This design was run with modified .lib files in place of the original ASAP7 PDK's. Gate delays, capacitances and power were changed (see the excerpt below), so these are not the results of the original ASAP7. The PDK's .lef, .gds and wire RC files are unchanged.

==> config.mk <==
export PLATFORM = asap7
export DESIGN_NAME = pipe_stall_ctrl
export DESIGN_NICKNAME = d
export VERILOG_FILES = /design/src/rtl/pipe_stall_ctrl_pkg.sv /design/src/rtl/pipe_stall_ctrl_sat_counter.sv /design/src/rtl/pipe_stall_ctrl.sv
export SDC_FILE = /design/constraint.sdc
export NUM_CORES = 1
export LEC_CHECK = 0
export BUFFER_PORTS_ARGS = -buffer_cell BUFx2_ASAP7_75t_R
export CORE_UTILIZATION = 30
export CORNER = TC
export CTS_CLUSTER_SIZE = 25
export DETAILED_ROUTE_END_ITERATION = 7
export PLACE_DENSITY = 0.53
export SLEW_MARGIN = 10
export SYNTH_ARGS = -nofsm -noshare
export SYNTH_HDL_FRONTEND = slang
export SYNTH_SLANG_ARGS = --single-unit
export TC_NLDM_LIB_FILES = /design/modified/asap7sc7p5t_AO_RVT_TT_nldm_211120.lib /design/modified/asap7sc7p5t_INVBUF_RVT_TT_nldm_220122.lib /design/modified/asap7sc7p5t_OA_RVT_TT_nldm_211120.lib /design/modified/asap7sc7p5t_SIMPLE_RVT_TT_nldm_211120.lib /design/modified/asap7sc7p5t_SEQ_RVT_TT_nldm_220123.lib
==> constraint.sdc <==
# times in ps, capacitances in fF
create_clock -name clk_i -period 203 [get_ports clk_i]
set_clock_uncertainty 10 [all_clocks]
set_input_delay 10.15 -clock clk_i [delete_from_list [all_inputs] [get_ports clk_i]]
set_output_delay 10.15 -clock clk_i [all_outputs]
set_load 10 [all_outputs]
==> src/rtl/pipe_stall_ctrl_pkg.sv <==
// Shared pipeline constants: stall-controller state encoding, default
// memory-wait timeout and the load-use hazard rule.
package pipe_stall_ctrl_pkg;

    typedef enum logic {
        RUN      = 1'b0,
        MEM_WAIT = 1'b1
    } state_t;

    localparam int TIMEOUT_DEFAULT = 255;
    localparam int STALL_CNT_W     = 16;

    // A load into $0 never creates a dependency since $0 is hard-wired to zero.
    function automatic logic load_use(
        input logic       ex_memrd,
        input logic [4:0] ex_rt,
        input logic [4:0] id_rs,
        input logic [4:0] id_rt
    );
        return ex_memrd && (ex_rt != 5'd0) && ((ex_rt == id_rs) || (ex_rt == id_rt));
    endfunction

endpackage

==> src/rtl/pipe_stall_ctrl_sat_counter.sv <==
// Saturating up-counter with asynchronous reset, synchronous clear and
// count enable; holds at all-ones instead of wrapping.
module sat_counter #(
    parameter int WIDTH = 16
) (
    input  logic             clk_i,
    input  logic             rst_i,
    input  logic             clr_i,
    input  logic             en_i,
    output logic [WIDTH-1:0] cnt_o
);

    logic [WIDTH-1:0] r_cnt;
    logic             w_at_max;

    assign w_at_max = &r_cnt;
    assign cnt_o    = r_cnt;

    always_ff @(posedge clk_i or posedge rst_i) begin
        if (rst_i) begin
            r_cnt <= '0;
        end else if (clr_i) begin
            r_cnt <= '0;
        end else if (en_i && !w_at_max) begin
            r_cnt <= r_cnt + WIDTH'(1);
        end
    end

endmodule

==> src/rtl/pipe_stall_ctrl.sv <==
// Pipeline stall/flush controller: load-use bubbles, data-memory wait stalls,
// branch flushes, a saturating stall-cycle counter and a sticky wait timeout.
module pipe_stall_ctrl
    import pipe_stall_ctrl_pkg::*;
#(
    parameter int TIMEOUT = TIMEOUT_DEFAULT
) (
    input  logic        clk_i,
    input  logic        rst_i,
    input  logic        EX_MemRd_i,
    input  logic [4:0]  EX_rt_i,
    input  logic [4:0]  ID_rs_i,
    input  logic [4:0]  ID_rt_i,
    input  logic        branch_i,
    input  logic        mem_req_i,
    input  logic        mem_ack_i,
    output logic        PC_Enable_o,
    output logic        IF_ID_Enable_o,
    output logic        ID_EX_Enable_o,
    output logic        EX_MEM_Enable_o,
    output logic        MEM_WB_Enable_o,
    output logic        IF_ID_Flush_o,
    output logic        ID_EX_Flush_o,
    output logic [15:0] stall_cnt_o,
    output logic        timeout_o,
    output logic        dbg_state_o
);

    localparam int WAIT_W = $clog2(TIMEOUT + 1);
    localparam logic [WAIT_W-1:0] WAIT_LAST = WAIT_W'(TIMEOUT - 1);

    state_t              r_state;
    state_t              w_state_nxt;
    logic                r_timeout;
    logic                w_lu;
    logic                w_ms;
    logic                w_wait_clr;
    logic                w_wait_en;
    logic [WAIT_W-1:0]   w_wait_cnt;
    logic [15:0]         w_stall_cnt;

    assign w_lu = load_use(EX_MemRd_i, EX_rt_i, ID_rs_i, ID_rt_i);
    // While waiting only the ack matters; a new request cannot be accepted.
    assign w_ms = ((r_state == RUN) && mem_req_i && !mem_ack_i) ||
                  ((r_state == MEM_WAIT) && !mem_ack_i);

    always_ff @(posedge clk_i or posedge rst_i) begin
        if (rst_i) begin
            r_state <= RUN;
        end else begin
            r_state <= w_state_nxt;
        end
    end

    always_comb begin
        w_state_nxt = r_state;
        w_wait_clr  = 1'b0;
        w_wait_en   = 1'b0;
        case (r_state)
            RUN: begin
                if (mem_req_i && !mem_ack_i) begin
                    w_state_nxt = MEM_WAIT;
                    w_wait_clr  = 1'b1;
                end
            end
            MEM_WAIT: begin
                w_wait_en = 1'b1;
                if (mem_ack_i) begin
                    w_state_nxt = RUN;
                end
            end
            default: w_state_nxt = RUN;
        endcase
    end

    always_comb begin
        PC_Enable_o     = 1'b1;
        IF_ID_Enable_o  = 1'b1;
        ID_EX_Enable_o  = 1'b1;
        EX_MEM_Enable_o = 1'b1;
        MEM_WB_Enable_o = 1'b1;
        IF_ID_Flush_o   = branch_i;
        ID_EX_Flush_o   = 1'b0;
        if (rst_i) begin
            PC_Enable_o     = 1'b0;
            IF_ID_Enable_o  = 1'b0;
            ID_EX_Enable_o  = 1'b0;
            EX_MEM_Enable_o = 1'b0;
            MEM_WB_Enable_o = 1'b0;
            IF_ID_Flush_o   = 1'b1;
            ID_EX_Flush_o   = 1'b1;
        end else if (w_ms) begin
            PC_Enable_o     = 1'b0;
            IF_ID_Enable_o  = 1'b0;
            ID_EX_Enable_o  = 1'b0;
            EX_MEM_Enable_o = 1'b0;
            MEM_WB_Enable_o = 1'b0;
            IF_ID_Flush_o   = 1'b0;
        end else if (w_lu) begin
            // Branch is held in IF/ID and re-resolved once the load data arrives.
            PC_Enable_o    = 1'b0;
            IF_ID_Enable_o = 1'b0;
            IF_ID_Flush_o  = 1'b0;
            ID_EX_Flush_o  = 1'b1;
        end
    end

    sat_counter #(
        .WIDTH (WAIT_W)
    ) u_wait_cnt (
        .clk_i (clk_i),
        .rst_i (rst_i),
        .clr_i (w_wait_clr),
        .en_i  (w_wait_en),
        .cnt_o (w_wait_cnt)
    );

    sat_counter #(
        .WIDTH (STALL_CNT_W)
    ) u_stall_cnt (
        .clk_i (clk_i),
        .rst_i (rst_i),
        .clr_i (1'b0),
        .en_i  (!PC_Enable_o),
        .cnt_o (w_stall_cnt)
    );

    // Set on the edge that completes the TIMEOUT-th waiting cycle.
    always_ff @(posedge clk_i or posedge rst_i) begin
        if (rst_i) begin
            r_timeout <= 1'b0;
        end else if ((r_state == MEM_WAIT) && (w_wait_cnt == WAIT_LAST)) begin
            r_timeout <= 1'b1;
        end
    end

    assign stall_cnt_o = w_stall_cnt;
    assign timeout_o   = r_timeout;
    assign dbg_state_o = r_state;

endmodule
==> asap7_excerpts/config.mk <==
# From asap7/config.mk (excerpt)
# The design's config.mk overrides what is set with ?=.
export DONT_USE_CELLS          = *x1p*_ASAP7* *xp*_ASAP7*
export DONT_USE_CELLS          += SDF* ICG*
export IO_PLACER_H             ?= M4
export IO_PLACER_V             ?= M5
export MIN_ROUTING_LAYER       ?= M2
export MIN_CLK_ROUTING_LAYER   ?= M4
export MAX_ROUTING_LAYER       ?= M7
==> asap7_excerpts/tech.lef <==
# From asap7/lef/asap7_tech_1x_201209.lef (excerpt)
LAYER M2
  TYPE ROUTING ;
  DIRECTION HORIZONTAL ;
  WIDTH 0.018 ;
  PITCH 0.045 0.036 ;
END M2
LAYER M3
  TYPE ROUTING ;
  DIRECTION VERTICAL ;
  PITCH 0.036 ;
  WIDTH 0.018 ;
END M3
LAYER M4
  TYPE ROUTING ;
  DIRECTION HORIZONTAL ;
  PITCH 0.048 ;
  WIDTH 0.024 ;
END M4
LAYER M5
  TYPE ROUTING ;
  DIRECTION VERTICAL ;
  PITCH 0.048 ;
  WIDTH 0.024 ;
END M5
LAYER M6
  TYPE ROUTING ;
  DIRECTION HORIZONTAL ;
  PITCH 0.064 ;
  WIDTH 0.032 ;
END M6
LAYER M7
  TYPE ROUTING ;
  DIRECTION VERTICAL ;
  PITCH 0.064 ;
  WIDTH 0.032 ;
  TYPE ROUTING ;
  DIRECTION VERTICAL ;
END M7
# From asap7/lef/asap7sc7p5t_28_R_1x_220121a.lef (excerpt)
SITE asap7sc7p5t
  CLASS CORE ;
  SIZE 0.054 BY 0.270 ;
END asap7sc7p5t
==> asap7_excerpts/setRC.tcl <==
# From asap7/setRC.tcl (excerpt)
# kohm/um and fF/um, for estimates until the routed wires are extracted.
set_layer_rc -layer M2 -resistance 4.62311E-02 -capacitance 1.84542E-01
set_layer_rc -layer M3 -resistance 3.63251E-02 -capacitance 1.53955E-01
set_layer_rc -layer M4 -resistance 2.03083E-02 -capacitance 1.89434E-01
set_layer_rc -layer M5 -resistance 1.93005E-02 -capacitance 1.71593E-01
set_layer_rc -layer M6 -resistance 1.18619E-02 -capacitance 1.76146E-01
set_layer_rc -layer M7 -resistance 1.25311E-02 -capacitance 1.47030E-01
set_wire_rc -signal -resistance 3.23151E-02 -capacitance 1.73323E-01
set_wire_rc -clock -resistance 5.13971E-02 -capacitance 1.44549E-01
==> asap7_excerpts/modified/cells.lib <==
/* modified .lib (not the original values) */
/* An excerpt, not the whole library; the values are the modified ones that the flow read. Cells:
   for some kinds of gate, the type with the most total area after synthesis of the first run. Some
   cells of the worst setup path after layout of the first run are included. Delay tables are given
   for some arcs of that path, cut to the rows and columns near its slews and loads. Of an arc's
   conditions, only those that set its delay on the path are kept. The other tables are samples, cut
   to their first index points. All files have the units and conditions of the first. Other cells,
   attributes and tables are omitted. */
/* /design/modified/asap7sc7p5t_AO_RVT_TT_nldm_211120.lib (modified) */
library (asap7sc7p5t_AO_RVT_TT_nldm_211120) {
  delay_model : table_lookup;
  capacitive_load_unit (1,ff);
  leakage_power_unit : "1pW";
  time_unit : "1ps";
  voltage_unit : "1V";
  nom_voltage : 0.7;
  lu_table_template (delay_template_7x7_x1) {
    variable_1 : input_net_transition;
    variable_2 : total_output_net_capacitance;
  }
  cell (AOI21x1_ASAP7_75t_R) {
    area : 0.11664;
    leakage_power () {
      value : 134.577;
    }
    pin (Y) {
      direction : output;
      function : "(!A1 * !B) + (!A2 * !B)";
      timing () {
        related_pin : "A1";
        timing_sense : negative_unate;
        timing_type : combinational;
        cell_rise (delay_template_7x7_x1) {
          index_1 ("5, 10");
          index_2 ("0.36, 0.72, 1.44");
          values ( \
            "4.52319, 5.36909, 6.99446", \
            "5.21362, 6.05149, 7.68658" \
          );
        }
      }
    }
    pin (A1) {
      direction : input;
      capacitance : 1.16815;
    }
    pin (A2) {
      direction : input;
      capacitance : 1.01145;
    }
    pin (B) {
      direction : input;
      capacitance : 1.19109;
    }
  }
}
/* /design/modified/asap7sc7p5t_INVBUF_RVT_TT_nldm_220122.lib (modified) */
library (asap7sc7p5t_INVBUF_RVT_TT_nldm_211120) {
  lu_table_template (delay_template_7x7_x1) {
    variable_1 : input_net_transition;
    variable_2 : total_output_net_capacitance;
  }
  cell (BUFx2_ASAP7_75t_R) {
    area : 0.0729;
    leakage_power () {
      value : 148.704;
    }
    pin (Y) {
      direction : output;
      function : "A";
      timing () {
        related_pin : "A";
        timing_sense : positive_unate;
        timing_type : combinational;
        cell_rise (delay_template_7x7_x1) {
          index_1 ("5, 10");
          index_2 ("1.44, 2.88, 5.76");
          values ( \
            "13.7113, 16.3958, 21.2332", \
            "15.1506, 17.7786, 22.7047" \
          );
        }
      }
    }
    pin (A) {
      direction : input;
      capacitance : 0.582364;
    }
  }
  cell (INVx1_ASAP7_75t_R) {
    area : 0.04374;
    leakage_power () {
      value : 108.457;
    }
    pin (Y) {
      direction : output;
      function : "!A";
      timing () {
        related_pin : "A";
        timing_sense : negative_unate;
        timing_type : combinational;
        cell_rise (delay_template_7x7_x1) {
          index_1 ("5, 10");
          index_2 ("0.72, 1.44");
          values ( \
            "5.52572, 7.873", \
            "6.95949, 9.29272" \
          );
        }
      }
    }
    pin (A) {
      direction : input;
      capacitance : 0.526939;
    }
  }
}
/* /design/modified/asap7sc7p5t_OA_RVT_TT_nldm_211120.lib (modified) */
library (asap7sc7p5t_OA_RVT_TT_nldm_211120) {
  lu_table_template (delay_template_7x7_x1) {
    variable_1 : input_net_transition;
    variable_2 : total_output_net_capacitance;
  }
  power_lut_template (power_template_7x7_x1) {
    variable_1 : input_transition_time;
    variable_2 : total_output_net_capacitance;
  }
  cell (OA211x2_ASAP7_75t_R) {
    area : 0.11664;
    leakage_power () {
      value : 356.503;
    }
    pin (Y) {
      direction : output;
      function : "(A1 * B * C) + (A2 * B * C)";
      timing () {
        related_pin : "B";
        timing_sense : positive_unate;
        timing_type : combinational;
        when : "(A1 * A2 * C)";
        cell_fall (delay_template_7x7_x1) {
          index_1 ("10, 20");
          index_2 ("1.44, 2.88");
          values ( \
            "30.205, 33.52", \
            "32.9114, 36.2104" \
          );
        }
      }
      internal_power () {
        related_pin : "C";
        when : "(!A1 * A2 * B)";
        rise_power (power_template_7x7_x1) {
          index_1 ("5, 10");
          index_2 ("1.44, 2.88");
          values ( \
            "0.191574, 0.197866", \
            "0.189567, 0.196001" \
          );
        }
      }
    }
    pin (A1) {
      direction : input;
      capacitance : 0.449045;
    }
    pin (A2) {
      direction : input;
      capacitance : 0.475555;
    }
    pin (B) {
      direction : input;
      capacitance : 0.362307;
    }
    pin (C) {
      direction : input;
      capacitance : 0.372098;
    }
  }
}
/* /design/modified/asap7sc7p5t_SIMPLE_RVT_TT_nldm_211120.lib (modified) */
library (asap7sc7p5t_SIMPLE_RVT_TT_nldm_211120) {
  lu_table_template (delay_template_7x7_x1) {
    variable_1 : input_net_transition;
    variable_2 : total_output_net_capacitance;
  }
  power_lut_template (power_template_7x7_x1) {
    variable_1 : input_transition_time;
    variable_2 : total_output_net_capacitance;
  }
  cell (AND5x1_ASAP7_75t_R) {
    area : 0.11664;
    leakage_power () {
      value : 140.663;
    }
    pin (Y) {
      direction : output;
      function : "(A * B * C * D * E)";
      timing () {
        related_pin : "A";
        timing_sense : positive_unate;
        timing_type : combinational;
        cell_rise (delay_template_7x7_x1) {
          index_1 ("5, 10, 20");
          index_2 ("5.76, 11.52");
          values ( \
            "47.355, 67.5927", \
            "48.3096, 68.5352", \
            "50.2942, 70.5485" \
          );
        }
      }
    }
    pin (A) {
      direction : input;
      capacitance : 0.4536;
    }
    pin (B) {
      direction : input;
      capacitance : 0.411543;
    }
    pin (C) {
      direction : input;
      capacitance : 0.410726;
    }
    pin (D) {
      direction : input;
      capacitance : 0.411992;
    }
    pin (E) {
      direction : input;
      capacitance : 0.444421;
    }
  }
  cell (NAND2x1_ASAP7_75t_R) {
    area : 0.08748;
    leakage_power () {
      value : 144.152;
    }
    pin (Y) {
      direction : output;
      function : "(!A) + (!B)";
      timing () {
        related_pin : "A";
        timing_sense : negative_unate;
        timing_type : combinational;
        cell_rise (delay_template_7x7_x1) {
          index_1 ("5, 10, 20");
          index_2 ("0.72, 1.44");
          values ( \
            "6.53757, 8.40502", \
            "7.61827, 9.54702", \
            "9.92294, 11.8153" \
          );
        }
      }
    }
    pin (A) {
      direction : input;
      capacitance : 1.00999;
    }
    pin (B) {
      direction : input;
      capacitance : 1.01014;
    }
  }
  cell (NOR2x1_ASAP7_75t_R) {
    area : 0.08748;
    leakage_power () {
      value : 109.964;
    }
    pin (Y) {
      direction : output;
      function : "(!A * !B)";
      timing () {
        related_pin : "A";
        timing_sense : negative_unate;
        timing_type : combinational;
        cell_rise (delay_template_7x7_x1) {
          index_1 ("5, 10, 20");
          index_2 ("0.72, 1.44, 2.88");
          values ( \
            "7.31197, 9.52236, 13.8769", \
            "8.49657, 10.7244, 15.1015", \
            "10.3774, 12.8564, 17.257" \
          );
        }
      }
    }
    pin (A) {
      direction : input;
      capacitance : 0.811102;
    }
    pin (B) {
      direction : input;
      capacitance : 0.823916;
    }
  }
  cell (OR2x2_ASAP7_75t_R) {
    area : 0.08748;
    pin (Y) {
      direction : output;
      function : "(A) + (B)";
      timing () {
        related_pin : "A";
        timing_sense : positive_unate;
        timing_type : combinational;
        cell_fall (delay_template_7x7_x1) {
          index_1 ("10, 20");
          index_2 ("1.44, 2.88, 5.76");
          values ( \
            "20.7199, 23.5956, 28.3753", \
            "22.9063, 25.7838, 30.5604" \
          );
        }
      }
    }
    pin (A) {
      direction : input;
      capacitance : 0.491515;
    }
    pin (B) {
      direction : input;
      capacitance : 0.505141;
    }
  }
  cell (OR4x1_ASAP7_75t_R) {
    area : 0.10206;
    leakage_power () {
      value : 147.453;
    }
    pin (Y) {
      direction : output;
      function : "(A) + (B) + (C) + (D)";
    }
    pin (A) {
      direction : input;
      capacitance : 0.57829;
    }
    pin (B) {
      direction : input;
      capacitance : 0.535299;
    }
    pin (C) {
      direction : input;
      capacitance : 0.531344;
    }
    pin (D) {
      direction : input;
      capacitance : 0.550215;
    }
  }
  cell (OR5x1_ASAP7_75t_R) {
    area : 0.11664;
    pin (Y) {
      direction : output;
      function : "(A) + (B) + (C) + (D) + (E)";
      timing () {
        related_pin : "E";
        timing_sense : positive_unate;
        timing_type : combinational;
        cell_fall (delay_template_7x7_x1) {
          index_1 ("5, 10, 20");
          index_2 ("1.44, 2.88");
          values ( \
            "41.9881, 48.073", \
            "42.8828, 49.003", \
            "44.4704, 50.5855" \
          );
        }
      }
    }
    pin (A) {
      direction : input;
      capacitance : 0.501161;
    }
    pin (B) {
      direction : input;
      capacitance : 0.455577;
    }
    pin (C) {
      direction : input;
      capacitance : 0.453966;
    }
    pin (D) {
      direction : input;
      capacitance : 0.454577;
    }
    pin (E) {
      direction : input;
      capacitance : 0.490766;
    }
  }
  cell (TIEHIx1_ASAP7_75t_R) {
    area : 0.04374;
    leakage_power () {
      value : 1.00836;
    }
    pin (H) {
      direction : output;
      function : "1";
    }
  }
  cell (XNOR2x2_ASAP7_75t_R) {
    area : 0.16038;
    leakage_power () {
      value : 522.747;
    }
    pin (Y) {
      direction : output;
      function : "(A * B) + (!A * !B)";
      timing () {
        related_pin : "B";
        timing_sense : negative_unate;
        timing_type : combinational;
        when : "!A";
        cell_rise (delay_template_7x7_x1) {
          index_1 ("10, 20, 40");
          index_2 ("1.44, 2.88");
          values ( \
            "15.7608, 17.4994", \
            "17.3428, 19.0945", \
            "19.9646, 21.7147" \
          );
        }
      }
      internal_power () {
        related_pin : "B";
        when : "!A";
        rise_power (power_template_7x7_x1) {
          index_1 ("5, 10");
          index_2 ("1.44, 2.88");
          values ( \
            "0.548454, 0.557232", \
            "0.54402, 0.552434" \
          );
        }
      }
    }
    pin (A) {
      direction : input;
      capacitance : 1.03101;
    }
    pin (B) {
      direction : input;
      capacitance : 0.996769;
    }
  }
}
/* /design/modified/asap7sc7p5t_SEQ_RVT_TT_nldm_220123.lib (modified) */
library (asap7sc7p5t_SEQ_RVT_TT_nldm_220123) {
  lu_table_template (delay_template_7x7) {
    variable_1 : input_net_transition;
    variable_2 : total_output_net_capacitance;
  }
  power_lut_template (passive_power_template_7x1) {
    variable_1 : input_transition_time;
  }
  cell (DFFASRHQNx1_ASAP7_75t_R) {
    area : 0.37908;
    leakage_power () {
      value : 539.598;
    }
    pin (QN) {
      direction : output;
      function : "IQN";
      timing () {
        related_pin : "CLK";
        timing_sense : non_unate;
        timing_type : rising_edge;
        cell_fall (delay_template_7x7) {
          index_1 ("20, 40");
          index_2 ("0.72, 1.44");
          values ( \
            "29.8403, 32.8728", \
            "32.7825, 35.8186" \
          );
        }
      }
    }
    pin (CLK) {
      direction : input;
      capacitance : 0.425867;
      internal_power () {
        when : "(!D * !RESETN * !SETN * !QN)";
        rise_power (passive_power_template_7x1) {
          index_1 ("5, 10, 20");
          values ( \
            "0.240313, 0.237697, 0.233305" \
          );
        }
      }
    }
    pin (D) {
      direction : input;
      capacitance : 0.516745;
    }
    pin (RESETN) {
      direction : input;
      capacitance : 0.680607;
    }
    pin (SETN) {
      direction : input;
      capacitance : 0.993094;
    }
    ff (IQN,IQNN) {
      clear : "!SETN";
      clocked_on : "CLK";
      next_state : "!D";
      preset : "!RESETN";
    }
  }
}
# results with the modified .lib
== Word-level counts from Yosys, hierarchy flattened ==
Index checks and enable logic that the tools add are counted.

* Memories kept: 0
* Memory bits (read-only): 0
* Bits in latches: 0
* Register bits after elaboration: 26
* Output and inout bits: 25
* Memory bits (writable): 0

* Divide/modulo/power cells: 0
* Order comparisons: 0
* Multipliers: 0
* Multiplexer cells: 18
* Shifts and indexed selects: 0
* $add $sub $neg: 2
* Bitwise logic cells: 1
* Equal/unequal tests: 3
* Reductions and logical operators: 19

{| class="wikitable"
|+ Operator list
! operator !! count
|-
| 16-bit by 1-bit adder with 16-bit output (second input constant) || 1
|-
| 8-bit two-way mux || 2
|-
| 16-bit AND reduction || 1
|-
| 1-bit two-way mux || 15
|-
| 5-bit == test || 2
|-
| 1-bit logical AND || 9
|-
| 8-bit by 1-bit adder with 8-bit output (second input constant) || 1
|-
| 8-bit == test (second input constant) || 1
|-
| 8-bit AND reduction || 1
|-
| 5-bit nonzero test || 1
|-
| 1-bit logical NOT || 4
|-
| 1-bit logical OR || 2
|-
| 1-bit case mux with 2 select lines || 1
|-
| 2-bit nonzero test || 1
|-
| 1-bit inverter || 1
|}

== Longest topological paths before layout ==
Gate-level depths: netlist of the first run.

* Word-level depth: 8
* Mapped depth: 6
* Gate-level depth less buffers: 6

== Modules after synthesis ==
A second synthesis of the first run with hierarchy kept.

* Cell total of the unflattened synthesis: 181
* Area, all modules: 23.853 um^2

{| class="wikitable"
|+ Modules (own cells, without submodules)
! module !! area each (um^2) !! cells an instance !! seq. area each (um^2) !! instances
|-
| sat_counter (u_stall_cnt) || 12.714 || 93 || 6.065 || 1
|-
| sat_counter (u_wait_cnt) || 6.474 || 48 || 3.033 || 1
|-
| pipe_stall_ctrl || 4.666 || 40 || 0.758 || 1
|}

== Least setup slack after synthesis of the first run ==
OpenSTA, ideal clock, no wires.

* Path type: input port to output port
* Start: input rst_i
* End: output PC_Enable_o
* Arrival time: 211.0 ps
* Stages on the path: 5
* Path buffers: 2
* Data required time: 182.8 ps
* Path slack: -28.2 ps
* Cells stage by stage: INVx1 > NAND2x1 > BUFx2 > NOR2x1 > BUFx2

* Longest elaborated chain between the ends: 1

{| class="wikitable"
|+ Ends and longest elaborated chain
! element !! RTL line !! RTL
|-
| start, declared || pipe_stall_ctrl.sv:9 || <nowiki>input logic rst_i,</nowiki>
|-
| 1-bit two-way mux || -- ||
|-
| end, declared || pipe_stall_ctrl.sv:17 || <nowiki>output logic PC_Enable_o,</nowiki>
|}

No other way between the ends.

== Worst setup path after layout of the first run ==
* Start: register u_stall_cnt.r_cnt[10] (netlist: u_stall_cnt.cnt_o[10])
* End: register u_stall_cnt.r_cnt[5] (netlist: u_stall_cnt.cnt_o[5])

* Longest elaborated chain between the ends: 3

{| class="wikitable"
|+ Ends and longest elaborated chain
! element !! RTL line !! RTL
|-
| start, declared || pipe_stall_ctrl_sat_counter.sv:13 || <nowiki>logic [WIDTH-1:0] r_cnt;</nowiki>
|-
| start signal, assigned || pipe_stall_ctrl_sat_counter.sv:25 || <nowiki>r_cnt <= r_cnt + WIDTH'(1);</nowiki>
|-
| 16-bit AND reduction || pipe_stall_ctrl_sat_counter.sv:16 || <nowiki>assign w_at_max = &r_cnt;</nowiki>
|-
| 1-bit logical NOT || pipe_stall_ctrl_sat_counter.sv:24 || <nowiki>end else if (en_i && !w_at_max) begin</nowiki>
|-
| 1-bit logical AND || pipe_stall_ctrl_sat_counter.sv:24 ||
|}

No other way between the ends.
A chain may end at the register's enable or synchronous reset.

== Cells and area after synthesis of the first run, for the excerpt's cell types ==
{| class="wikitable"
|+ Cells by type
! library cell !! count !! total area (um^2)
|-
| DFFASRHQNx1 || 26 || 9.856
|-
| XNOR2x2 || 17 || 2.726
|-
| OA211x2 || 12 || 1.400
|-
| INVx1 || 31 || 1.356
|-
| OR4x1 || 8 || 0.816
|-
| NOR2x1 || 8 || 0.700
|-
| BUFx2 || 7 || 0.510
|-
| AND5x1 || 3 || 0.350
|-
| AOI21x1 || 3 || 0.350
|-
| OR2x2 || 4 || 0.350
|-
| NAND2x1 || 3 || 0.262
|-
| OR5x1 || 2 || 0.233
|-
| TIEHIx1 || 1 || 0.044
|-
| other types (12) || 39 || 4.884
|-
| total || 164 || 23.838
|}

== Slew, load and delay along the final worst setup path of the first run ==
With extracted wires. A load is pins plus wire; the timer also models wire resistance, so a delay can differ from the table's value at that load.

* Path type: flip-flop to flip-flop
* Clock arrival at the launching flip-flop: 39.8 ps

{| class="wikitable"
|+ Arcs
! library cell !! arc !! edge in and out !! wire delay to the input (ps) !! input transition (ps) !! fanout !! load (fF) !! cell delay (ps)
|-
| DFFASRHQNx1 || CLK -> QN || rise -> fall || 0.0 || 34.5 || 2 || 1.26 || 34.2
|-
| OR5x1 || E -> Y || fall -> fall || 0.1 || 13.5 || 3 || 1.96 || 45.6
|-
| OR4x1 || B -> Y || fall -> fall || 0.2 || 21.7 || 3 || 1.94 || 37.2
|-
| OR2x2 || A -> Y || fall -> fall || 0.1 || 19.4 || 6 || 3.23 || 26.1
|-
| OA211x2 || B -> Y || fall -> fall || 0.4 || 14.9 || 2 || 2.26 || 33.4
|-
| XNOR2x2 || B -> Y || fall -> rise || 0.1 || 15.1 || 1 || 0.56 || 15.5
|}

* Arrival time: 232.6 ps
* Data required time: 223.3 ps
* Path slack: -9.4 ps

# results with the modified .lib
==> results of run 1 <==
## metal layers
layer | global-route usage [%] | part of all wire (%) | wire [um] | up-vias
M6 | 0 | 0 | 0 | 0
M5 | 2.29 | 6.2 | 28 | 0
M4 | 1.54 | 5.6 | 25 | 33
M1 | - | - | - | 682
M2 | 10.7 | 41 | 185 | 908
M7 | 0 | 0 | 0 | -
M3 | 9.37 | 47 | 209 | 73
## worst paths after layout
path                                                endpoint  depth (start not counted)
max                         u_stall_cnt.cnt_o[5]$_DFFE_PP0P_                          5
min                                    dbg_state_o$_DFF_PP0_                          5
max reg2reg                 u_stall_cnt.cnt_o[5]$_DFFE_PP0P_                          5
min reg2reg                            timeout_o$_DFFE_PP0P_                          1
max in group asynchronous   u_stall_cnt.cnt_o[4]$_DFFE_PP0P_                          4
min in group asynchronous  u_stall_cnt.cnt_o[12]$_DFFE_PP0P_                          4
## cells in the mapped netlist
cell	instances	area share (%)
INVx1_ASAP7_75t_R	31	5.7
DFFASRHQNx1_ASAP7_75t_R	26	41
XNOR2x2_ASAP7_75t_R	17	11
OA211x2_ASAP7_75t_R	12	5.9
NOR2x1_ASAP7_75t_R	8	2.9
OR4x1_ASAP7_75t_R	8	3.4
XNOR2x1_ASAP7_75t_R	8	5.9
BUFx2_ASAP7_75t_R	7	2.1
OR3x1_ASAP7_75t_R	7	2.6
OA21x2_ASAP7_75t_R	5	2.1
OAI21x1_ASAP7_75t_R	5	2.4
OR2x2_ASAP7_75t_R	4	1.5
AND2x2_ASAP7_75t_R	3	1.1
AND5x1_ASAP7_75t_R	3	1.5
AOI21x1_ASAP7_75t_R	3	1.5
NAND2x1_ASAP7_75t_R	3	1.1
NOR3x1_ASAP7_75t_R	3	2.0
AO21x1_ASAP7_75t_R	2	0.73
OR5x1_ASAP7_75t_R	2	0.98
XOR2x2_ASAP7_75t_R	2	1.3
AND3x1_ASAP7_75t_R	1	0.37
BUFx6f_ASAP7_75t_R	1	0.61
NAND3x1_ASAP7_75t_R	1	0.67
OAI22x1_ASAP7_75t_R	1	0.61
TIEHIx1_ASAP7_75t_R	1	0.18
## worst register-to-register path, stage delays in order, from the launching register on
cell and delay (ps):
DFFASRHQNx1_ASAP7_75t_R 34, OR5x1_ASAP7_75t_R 46, OR4x1_ASAP7_75t_R 37, OR2x2_ASAP7_75t_R 26
OA211x2_ASAP7_75t_R 34, XNOR2x2_ASAP7_75t_R 16
## state kept, by name, indices dropped and copies added (netlist names)
name and cells:
timeout_o 1, u_wait_cnt.cnt_o 8, dbg_state_o 1, u_stall_cnt.cnt_o 16
## power by group
part	internal, uW	switching (uW)
Combinational	32.5	38.2
Clock	15.9	44.0
Sequential	115	8.66
Total	163	90.9
## cell type report
cell class	instances	area, um^2
repair buffers	70	5.44
multi-input cells	99	12.3
clock inverters	1	0.0729
clock buffers	3	0.219
inverters	31	1.37
well taps	64	1.87
fillers	440	44.3
tie cells	26	1.14
flip-flops and latches	26	9.86
## cell usage in the layout (no fill, tap or decap), drive strengths merged
cell type / synthesis / routed
DFFASRHQN: 26 / 26
NOR2: 8 / 8
AND3: 1 / 1
BUF: 8 / 73
OR2: 4 / 5
AND5: 3 / 3
NAND3: 1 / 1
OAI22: 1 / 1
OR5: 2 / 2
OA21: 5 / 5
XNOR2: 25 / 25
OR4: 8 / 8
XOR2: 2 / 2
INV: 31 / 32
TIEHI: 1 / 26
AND2: 3 / 3
AOI21: 3 / 3
OA211: 12 / 12
OR3: 7 / 7
NAND2: 3 / 3
AO21: 2 / 2
OAI21: 5 / 5
NOR3: 3 / 3
## through the flow
step	TNS [ps]	instances	setup slack, ps	power [uW]	instance area, um^2
3_5_place_dp	-7.99	310	-7.91	196	31.2
5_1_grt	-67.8	320	-15.2	265	32.3
3_3_place_gp	-5.14	310	-5.14	195	31.2
4_1_cts	-11.6	319	-9.51	256	31.9
2_1_floorplan	-186	189	-17.0	183	24.9
6_report	-13.5	320	-9.39	254	32.3
## cells by family (layout without fill, tap and decap cells)
logic type,count (synthesis),after routing
AO/OA/AOI/OAI,28,28
buffers and inverters,39,105
AND/OR/NAND/NOR,43,44
XOR/XNOR,27,27
other,1,26
flip-flops,26,26
## timing repair
| item | CTS | global route |
|---|---|---|
| pin swaps | 5 | 5 |
| setup buffers | 0 | 1 |
| resized for setup | 1 | 4 |
| endpoints found under the setup margin | 16 | 13 |
| gates cloned | 1 | 0 |
| hold buffers | 4 | 0 |
| endpoints found under the hold margin | 27 | 0 |
==> results list, run 1 <==
- The run finished, with violations left.
* Violated checks: negative setup slack
- Worst Path Class, Setup: reg2reg
- After synthesis, the netlist uses 25 different library cells.
- Initial core utilization: 31.2%
- Chip height: 10.9 um
* Final Cycle Share: 105%
- The number of global-route vias before repair came to 1,752.
- Instance count of the mapped netlist: 164
- In this run the tool buffered the top-level ports with 45 buffer cells.
* # DRC: 0
* Pins over their slew limit: 0
- Compound-cell area share of the yosys netlist: 13.3%
- Pre-Repair DR Iteration Count: 3
- The die covers 119 um^2.
- STA puts the critical path data required time at 223 ps.
- Critical-path cell list: OR5x1 -> OR4x1 -> OR2x2 -> OA211x2 -> XNOR2x2
- In this run the power density over the cells is 7870 nW/um^2.
* Post-CTS clock slew at the launch and capture registers of the worst setup and hold paths: 34 ps
* Worst hold path startpoint: mem_req_i
* Arrival time of data at the critical path endpoint: 233 ps
* Static leakage: 0.0501 uW
- By area, the combinational part of the netlist is dominated by XOR/XNOR gates.
- For the finished layout, the period the worst path requires is 212 ps.
* Arithmetic-cell share of the synthesized area counting full adders, half adders and majority gates: 0%
* Area share of xor/xnor cells in the synthesized design: 18.7%
* Placeable core region: 76.5 um^2
- Type of destination of the critical path: flip-flop
- The worst register-to-register path has a setup slack of -9 ps.
- Relative slew margins: 80.7%
* Final Util: 42.2%
* Unrepaired setup endpoints after global routing: true
* Vias per std cell: 5.30
- Number of buffer and inverter instances along the worst setup path: 0
- Worst-path cell with the longest stage delay: OR5x1_ASAP7_75t_R
* Fraction of the mapped netlist area in simple logic gates: 18.1%
- For this run the aggregate overflow at the end of global routing stands at 0.
* Max Fanout on Critical Path: 6
* Total clock sinks: 26
- The cell area that synthesis handed to floorplanning was 23.8 um^2.
- TritonCTS built the clock tree.
- The floorplan step set the die width to 10.9 um.
- Launching element type of the critical path: flip-flop
* Minimum setup slack in the final design: -9.39 ps
* Clock insertion delay at the later pin of the skew report: 40 ps
- RePlAce Congestion: 0.503
* Drt wl/cell: 1.40 um
- Maximum clock insertion buffer count: 2
* Least-Margin Pin Slew: 61.8 ps
- Across all hold checks on the routed design, the worst slack comes to 6.84 ps.
- In this design, the largest share of critical-path delay is due to simple AND/OR/NAND/NOR gates.
- For this run, the total global-route usage over all layers was measured as 4.88%.
- For this design the top-level I/O count stands at 46.
* Final antenna-violating net count: 0
- Timing would allow up to 4710 MHz.
- Worst r2r src: u_stall_cnt.cnt_o[10]$_DFFE_PP0P_
- Number of violations reported at the end of detailed-routing iteration 0: 39
- Total routed wirelength: 449 um
- Half-perimeter wire length of the detailed placement result: 363 um
- The initialized floorplan defines 32 standard-cell rows.
* Sequential element share of the synthesized area: 41.3%
- Fin. Hold Viols: 0
* Worst IR drop on VDD: 3.13 mV
- Delay of the slowest cell on the worst path: 46 ps
- Final setup vio count: 6
- The synthesized design contains 26 register bits.
- Layout net count: 278
* Wire length of the first global-routing pass: 762 um
* Clock Root Buffer: BUFx2_ASAP7_75t_R
* H-tree depth: 1
* Crit. Startpoint: u_stall_cnt.cnt_o[10]$_DFFE_PP0P_
- Cells with a size suffix above 1 make up 47.7% of the layout.
- N_diodes: 0
- For this run, the number of Yosys warnings is 1.
* Class of the worst hold path: in2reg
- Across the run, the number of max-cap violations was 0.
* Via count: 1,696
- Each instance of the synthesized netlist takes up on average 0.145 um^2.
- Entering global routing, the biggest net connects 28 pins.
- Number of clock buffers inserted by TritonCTS: 3
- Layout-stage area growth over the synthesis result: 35.4%
No activity file was read; power rests on OpenSTA's default activity.
==> inputs of run 2 (changes only) <==
- CORE_UTILIZATION: 30 -> 40
- GPL_ROUTABILITY_DRIVEN: unset -> 0
- PLACE_DENSITY: 0.53 -> 0.66
# results with the modified .lib
==> run 2 against run 1 <==
Global-route usage is 0.79 points higher. Utilization is 12 points higher. Register-to-register slack better by 3 ps. Clock power is 19% higher. Critical path depth stayed put. Combinational power is 2% lower. Cell count is 3.4% lower. Critical path type unchanged. Sequential share of layout area is 0.61 points higher. Design area is 1.9% lower. Total power is 4.1% higher. The flow still finishes with violations (negative setup slack). Sequential power hardly changed. Non-clock buffer count is 3 lower.
==> results list, run 2 (synthesized netlist as in run 1, its figures left out) <==
* Outcome: finished with violations
- The final reports fail on negative setup slack.
* Minimum setup slack in the final design: -6.27 ps (+3.12 ps)
- Commonest cells after routing, fill and taps aside: BUFx2_ASAP7_75t_R, INVx1_ASAP7_75t_R, DFFASRHQNx1_ASAP7_75t_R, TIEHIx1_ASAP7_75t_R, BUFx3_ASAP7_75t_R
- Commonest non-fill, non-tap cell in the layout: BUFx2_ASAP7_75t_R
* Worst IR drop on VDD: 2.10 mV (-33%)
* Static leakage: 0.0493 uW (-1.5%)
- Final Cycle Share: 103% (-1.5 points)
* Class of the worst hold path: in2reg
- Placement-stage cell area: 30.8 um^2 (-1.3%)
* Half-perimeter wire length of the detailed placement result: 340 um (-6.1%)
- Power density over cell area: 8350 nW/um^2 (+6.1%)
- N_diodes: 0 (unchanged)
* Final critical path time including I/O delays and setup: 209 ps (-3.12 ps)
- Die Area: 94.5 um^2 (-21%)
* Layout net count: 275 (-1.1%)
- Vias per std cell: 5.50 (+3.7%)
- Area taken by multi-input logic gates: 12.1 um^2 (-1.9%)
* Clock Root Buffer: BUFx2_ASAP7_75t_R
* Wire length of the first global-routing pass: 707 um (-7.2%)
- Die outline width: 9.72 um (-11%)
* Worst hold slack after final layout: 9.83 ps (+2.99 ps)
- The routed length per instance is 1.38 um (-1.7%).
- Least-Margin Pin Slew: 61.1 ps (-0.683 ps)
- Unrepaired setup endpoints after global routing: true
* Post-CTS clock slew at the launch and capture registers of the worst setup and hold paths: 33 ps (-2 ps)
- Ratio of cells with drive above 1 in the final layout: 46.2% (-1.4 points)
* Total clock sinks: 26 (unchanged)
- Traced cell by cell, the critical path runs through OR5x1 -> OR4x1 -> OR2x2 -> OA211x2 -> XNOR2x2.
- The worst setup path is captured at a flip-flop.
* Arrival time of data at the critical path endpoint: 232 ps (about the same)
- Layout-stage area growth over the synthesis result: 32.7%
- The total length of routed wires came to 426 um (-5.1%).
- The final instance area is 31.6 um^2 (-1.9%).
* Launching element type of the critical path: flip-flop
* Detailed-routing wirelength on M2: 171 um (-7.6%)
- Fmax: 4780 MHz (+1.5%)
* Top cell family by delay on the critical path: simple AND/OR/NAND/NOR gates
* Register Area: 9.86 um^2 (unchanged)
* Max Fanout on Critical Path: 6 (unchanged)
- Final setup vio count: 3 (-3)
* Maximum clock insertion buffer count: 2 (unchanged)
- The total routing usage reported by global routing was 5.67% (+0.79 points).
* Pin count of the biggest net entering global routing: 28 (unchanged)
- Clock insertion delay at the later pin of the skew report: 39 ps (about the same)
- The starting density of the core came to 41.1% (+10 points).
* Number of placement rows: 28 (-13%)
- Worst-path cell with the longest stage delay: OR5x1_ASAP7_75t_R
* Via count: 1,699 (+0.18%)
- Fin. Hold Viols: 0 (unchanged)
- The normalized max-slew margin is 80.9% (+0.21 points).
* Length of routed M3 wiring: 195 um (-6.7%)
- Fill cells: 344 (-22%)
- Final antenna-violating net count: 0 (unchanged)
* Vias in the first global route: 1,633 (-6.8%)
- The die height is 9.72 um (-11%).
- The number of flip-flops under the largest register name is 16 (unchanged).
- Count of port buffers added during placement: 45 (unchanged)
- H-tree depth: 1 (unchanged)
* M4 routed WL: 39 um (+56%)
- TritonCTS clock tree: done
* Number of buffer and inverter instances along the worst setup path: 0 (unchanged)
* I/O pin total: 46 (unchanged)
- Worst Path Class, Setup: reg2reg
- Number of clock buffers inserted by TritonCTS: 3 (unchanged)
- The count of TritonRoute iterations in the first routing pass came to 3 (unchanged).
- The data required time at the worst endpoint is 226 ps (+3 ps).
- The number of max-capacitance violations reported came to 0 (unchanged).
- Pins over their slew limit: 0 (unchanged)
* Number of violations reported at the end of detailed-routing iteration 0: 28 (-28%)
- Delay of the slowest cell on the worst path: 45 ps (about the same)
- The total power came to 264 uW (+4.1%).
- The core region area was 58.0 um^2 (-24%).
- The global-route congestion overflow total was 0 (unchanged).
* # DRC: 0 (unchanged)
[run 2: cell count changes in the layout (fill, tap and decap cells not counted)]
cell | before | now
BUFx3_ASAP7_75t_R | 23 | 20
AND5x1_ASAP7_75t_R | 2 | 3
AND5x2_ASAP7_75t_R | 1 | 0
BUFx8_ASAP7_75t_R | 0 | 1
INVx3_ASAP7_75t_R | 1 | 0
NOR2x1_ASAP7_75t_R | 7 | 8
NOR2x2_ASAP7_75t_R | 1 | 0
[run 2: per-layer routing]
metal	track usage, %	share of wire (%)
M2	12.7	40
M3	10.3	46
M4	2.32	9.2
M5	2.59	4.5
M6	0	0
M7	0	0
[run 2: per-stage QoR]
step,setup TNS [ps],util (%),cells,setup slack (ps)
after global routing,-26.5,54.6,309,-9.77
after detailed placement,-8.64,53.1,300,-8.32
final,-8.16,54.6,309,-6.27
after floorplan,-186,-,189,-17.0
after CTS,-6.12,54.5,309,-6.12
after global placement,-6.43,53.1,300,-6.43
[run 2: layout make-up]
cell class | count | area share (%)
multi-input combinational | 99 | 38.2
timing repair buffer | 67 | 16.4
inverter | 31 | 4.33
clock buffer | 4 | 1.24
tap | 56 | 5.16
sequential | 26 | 31.2
tie | 26 | 3.59
[run 2: report_power, final]
part / internal [uW] / leakage (uW) / switching (uW)
registers: 115 / 0.00905 / 8.88
logic: 31.9 / 0.0398 / 37.5
clock network: 29.0 / 0.000483 / 42.3
total: 175 / 0.0493 / 88.7
[run 2: worst reg2reg max path: stages, from the launching register on]
cell	delay, ps
DFFASRHQNx1_ASAP7_75t_R	34
OR5x1_ASAP7_75t_R	45
OR4x1_ASAP7_75t_R	39
OR2x2_ASAP7_75t_R	26
OA211x2_ASAP7_75t_R	33
XNOR2x2_ASAP7_75t_R	16
[run 2: path summary, 6_finish.rpt]
kind	from	to	slack (ps)	cells after the start
min reg2reg	timeout_o$_DFFE_PP0P_	timeout_o$_DFFE_PP0P_	18	1
max reg2reg	u_stall_cnt.cnt_o[10]$_DFFE_PP0P_	u_stall_cnt.cnt_o[5]$_DFFE_PP0P_	-6	5
max	u_stall_cnt.cnt_o[10]$_DFFE_PP0P_	u_stall_cnt.cnt_o[5]$_DFFE_PP0P_	-6	5
min	mem_req_i	dbg_state_o$_DFF_PP0_	10	5
max in group asynchronous	rst_i	u_stall_cnt.cnt_o[3]$_DFFE_PP0P_	153	4
min in group asynchronous	rst_i	u_stall_cnt.cnt_o[12]$_DFFE_PP0P_	11	4
[run 2: repair_timing]
item / CTS / global route
hold buffers: 4 / 0
setup buffers: 0 / 0
gates cloned: 1 / 0
setup endpoints to repair: 14 / 9
gates resized for setup: 1 / 2
pin swaps: 3 / 4
endpoints found under the hold margin: 28 / 0
==> inputs of run 3 (changes only) <==
- BUFFER_PORTS_ARGS: -buffer_cell BUFx2_ASAP7_75t_R -> -buffer_cell BUFx4_ASAP7_75t_R
# results with the modified .lib
==> run 3 against run 2 <==
The flow still finishes with violations (negative setup slack). Worst hold slack got worse by 8.1 ps. Sequential power hardly changed. Worst setup slack better by 0.60 ps. Utilization is 2.1 points higher. Flip-flop and latch count unchanged. First-iteration DRC count rose by 50%. Via count shrank 1.9%. Critical path type unchanged. Non-clock buffer count unchanged. Maximum frequency rose by 0.29%. Count of clock-buffer cells in the layout fell by 1.
==> results list, run 3 (synthesized netlist as in run 1, its figures left out) <==
* Number of clock buffers inserted by TritonCTS: 3 (unchanged)
- The number of rows in the core area came to 28 (unchanged).
- The number of flip-flops under the largest register name came to 16 (unchanged).
- The HPWL reported at the end of detailed placement is 349 um (+2.4%).
- Clock insertion delay at the later pin of the skew report: 38 ps (about the same)
* Crit. Startpoint: u_stall_cnt.cnt_o[10]$_DFFE_PP0P_
- The endpoint identified for the worst register-to-register timing path is u_stall_cnt.cnt_o[5]$_DFFE_PP0P_.
- Relative slew margins: 79.0% (-1.9 points)
* Residual overflow from global routing: 0 (unchanged)
* Fmax: 4790 MHz (+0.29%)
- Wire length of the first global-routing pass: 717 um (+1.4%)
- Layout net count: 275 (unchanged)
* Pre-Repair DR Iteration Count: 2 (-1)
* Via count: 1,666 (-1.9%)
* Worst slack at placement: -7.91 ps (+0.401 ps)
- The diode insertion count for antenna repair came to 0 (unchanged).
- The number of cells traversed by the worst register-to-register path is 5 (unchanged).
- Number of violations reported at the end of detailed-routing iteration 0: 42 (+50%)
* Die outline width: 9.72 um (unchanged)
- Count of port buffers added during placement: 45 (unchanged)
- The die height is 9.72 um (unchanged).
- The total power divided by cell area came to 7670 nW/um^2 (-8.2%).
* Sum of negative setup slack: -5.67 ps (+2.49 ps)
* Post-CTS clock slew at the launch and capture registers of the worst setup and hold paths: 31 ps (-2 ps)
- The core region area came to 58.0 um^2 (unchanged).
- The fraction of the cycle the final worst path needs was 103% (-0.30 points).
* I/O pin total: 46 (unchanged)
* Vias in the first global route: 1,653 (+1.2%)
* Violated checks: negative setup slack
* Class of the worst hold path: in2async
- Worst Path Class, Setup: reg2reg
- The depth of the CTS H-tree was 1 (unchanged).
- Least-Margin Pin Slew: 67.2 ps (+6.11 ps)
* Arrival time of data at the critical path endpoint: 230 ps (-2 ps)
* Die Area: 94.5 um^2 (unchanged)
* Maximum clock insertion buffer count: 2 (unchanged)
- The number of max-capacitance violations reported was 0 (unchanged).
- Required time at the worst-slack endpoint: 225 ps (-2 ps)
- STA classifies the critical path endpoint as a flip-flop.
- The run finished, with violations left.
- Minimum setup slack in the final design: -5.67 ps (+0.603 ps)
- Total track usage: 5.79% (+0.12 points)
- The number of nets with antenna violations after routing was 0 (unchanged).
- Final critical path time including I/O delays and setup: 209 ps (-0.603 ps)
- Pin count of the biggest net entering global routing: 28 (unchanged)
* Layout-stage area growth over the synthesis result: 37.8%
* Worst IR drop on VDD: 2.45 mV (+17%)
* Pins over their slew limit: 0 (unchanged)
* Ratio of cells with drive above 1 in the final layout: 46.0% (-0.21 points)
- The final hold violation count was 0 (unchanged).
- The leakage power of the design is 0.0530 uW (+7.6%).
- The average vias per placed instance was 5.41 (-1.6%).
* Initial core utilization: 41.1% (unchanged)
- Setup slack of the most critical reg-to-reg path: -6 ps (about the same)
* Worst r2r src: u_stall_cnt.cnt_o[10]$_DFFE_PP0P_
* Commonest non-fill, non-tap cell in the layout: BUFx4_ASAP7_75t_R
- The worst-path maximum fanout came to 6 (unchanged).
* Unrepaired setup endpoints after global routing: true
- STA classifies the critical path startpoint as a flip-flop.
- Drt wl/cell: 1.36 um (-1.6%)
* Total routed wirelength: 418 um (-1.9%)
- # DRC: 0 (unchanged)
- The TritonCTS sink count was 26 (unchanged).
- Clock Root Buffer: BUFx2_ASAP7_75t_R
- Commonest cells after routing, fill and taps aside: BUFx4_ASAP7_75t_R, INVx1_ASAP7_75t_R, DFFASRHQNx1_ASAP7_75t_R, TIEHIx1_ASAP7_75t_R, BUFx3_ASAP7_75t_R
- TritonCTS clock tree: done
- Following the worst setup path forward leads to its endpoint at u_stall_cnt.cnt_o[5]$_DFFE_PP0P_.
- The final count of negative-setup-slack endpoints was 1 (-2).
[run 3: through the flow]
step                hold WS (ps)  utilization (%)  total power (uW)  instances  area, um^2
floorplan                   12.1                -               183        189        24.9
detailed placement          18.8             55.8               202        302        32.3
global route                3.88             56.7               262        308        32.8
finish                      1.68             56.7               252        308        32.8
CTS                         1.75             56.6               254        308        32.8
global placement            18.5             55.8               201        302        32.3
[run 3: per-layer routing]
| layer | track usage, % | vias up | routed length (um) |
|---|---|---|---|
| M1 | - | 676 | - |
| M2 | 13.0 | 903 | 174 |
| M3 | 10.5 | 70 | 193 |
| M4 | 2.53 | 17 | 34 |
| M5 | 2.37 | 0 | 16 |
| M6 | 0 | 0 | 0 |
| M7 | 0 | - | 0 |
[run 3: area by class of cell]
cell class	instances	area (um^2)
repair buffers	67	6.56
well taps	56	1.63
clock buffers	3	0.219
tie cells	26	1.14
flip-flops and latches	26	9.86
multi-input cells	99	12.1
fillers	334	25.1
inverters	31	1.37
[run 3: worst max-delay path, cell delays in order (launching register included)]
cell and delay (ps):
DFFASRHQNx1_ASAP7_75t_R 34, OR5x1_ASAP7_75t_R 45, OR4x1_ASAP7_75t_R 38, OR2x2_ASAP7_75t_R 26, OA211x2_ASAP7_75t_R 33, XNOR2x2_ASAP7_75t_R 16
[run 3: worst min-delay path by stage]
stage,to,slack [ps]
6_report,u_stall_cnt.cnt_o[13]$_DFFE_PP0P_,2
5_1_grt,u_stall_cnt.cnt_o[13]$_DFFE_PP0P_,4
4_1_cts,u_stall_cnt.cnt_o[13]$_DFFE_PP0P_,2
3_5_place_dp,timeout_o$_DFFE_PP0P_,19
3_3_place_gp,timeout_o$_DFFE_PP0P_,18
2_1_floorplan,dbg_state_o$_DFF_PP0_,12
[run 3: power by group]
group	leakage, uW	internal, uW	switching (uW)
Combinational	0.0438	37.1	37.2
Sequential	0.00905	115	8.88
Clock	0.000223	14.2	39.8
[run 3: repair_timing]
item | 4_1_cts | 5_1_grt
setup endpoints to repair | 9 | 9
pin swaps | 2 | 4
hold buffers | 1 | 0
gates resized for setup | 0 | 1
endpoints found under the hold margin | 1 | 0
gates cloned | 1 | 0
setup buffers | 1 | 0
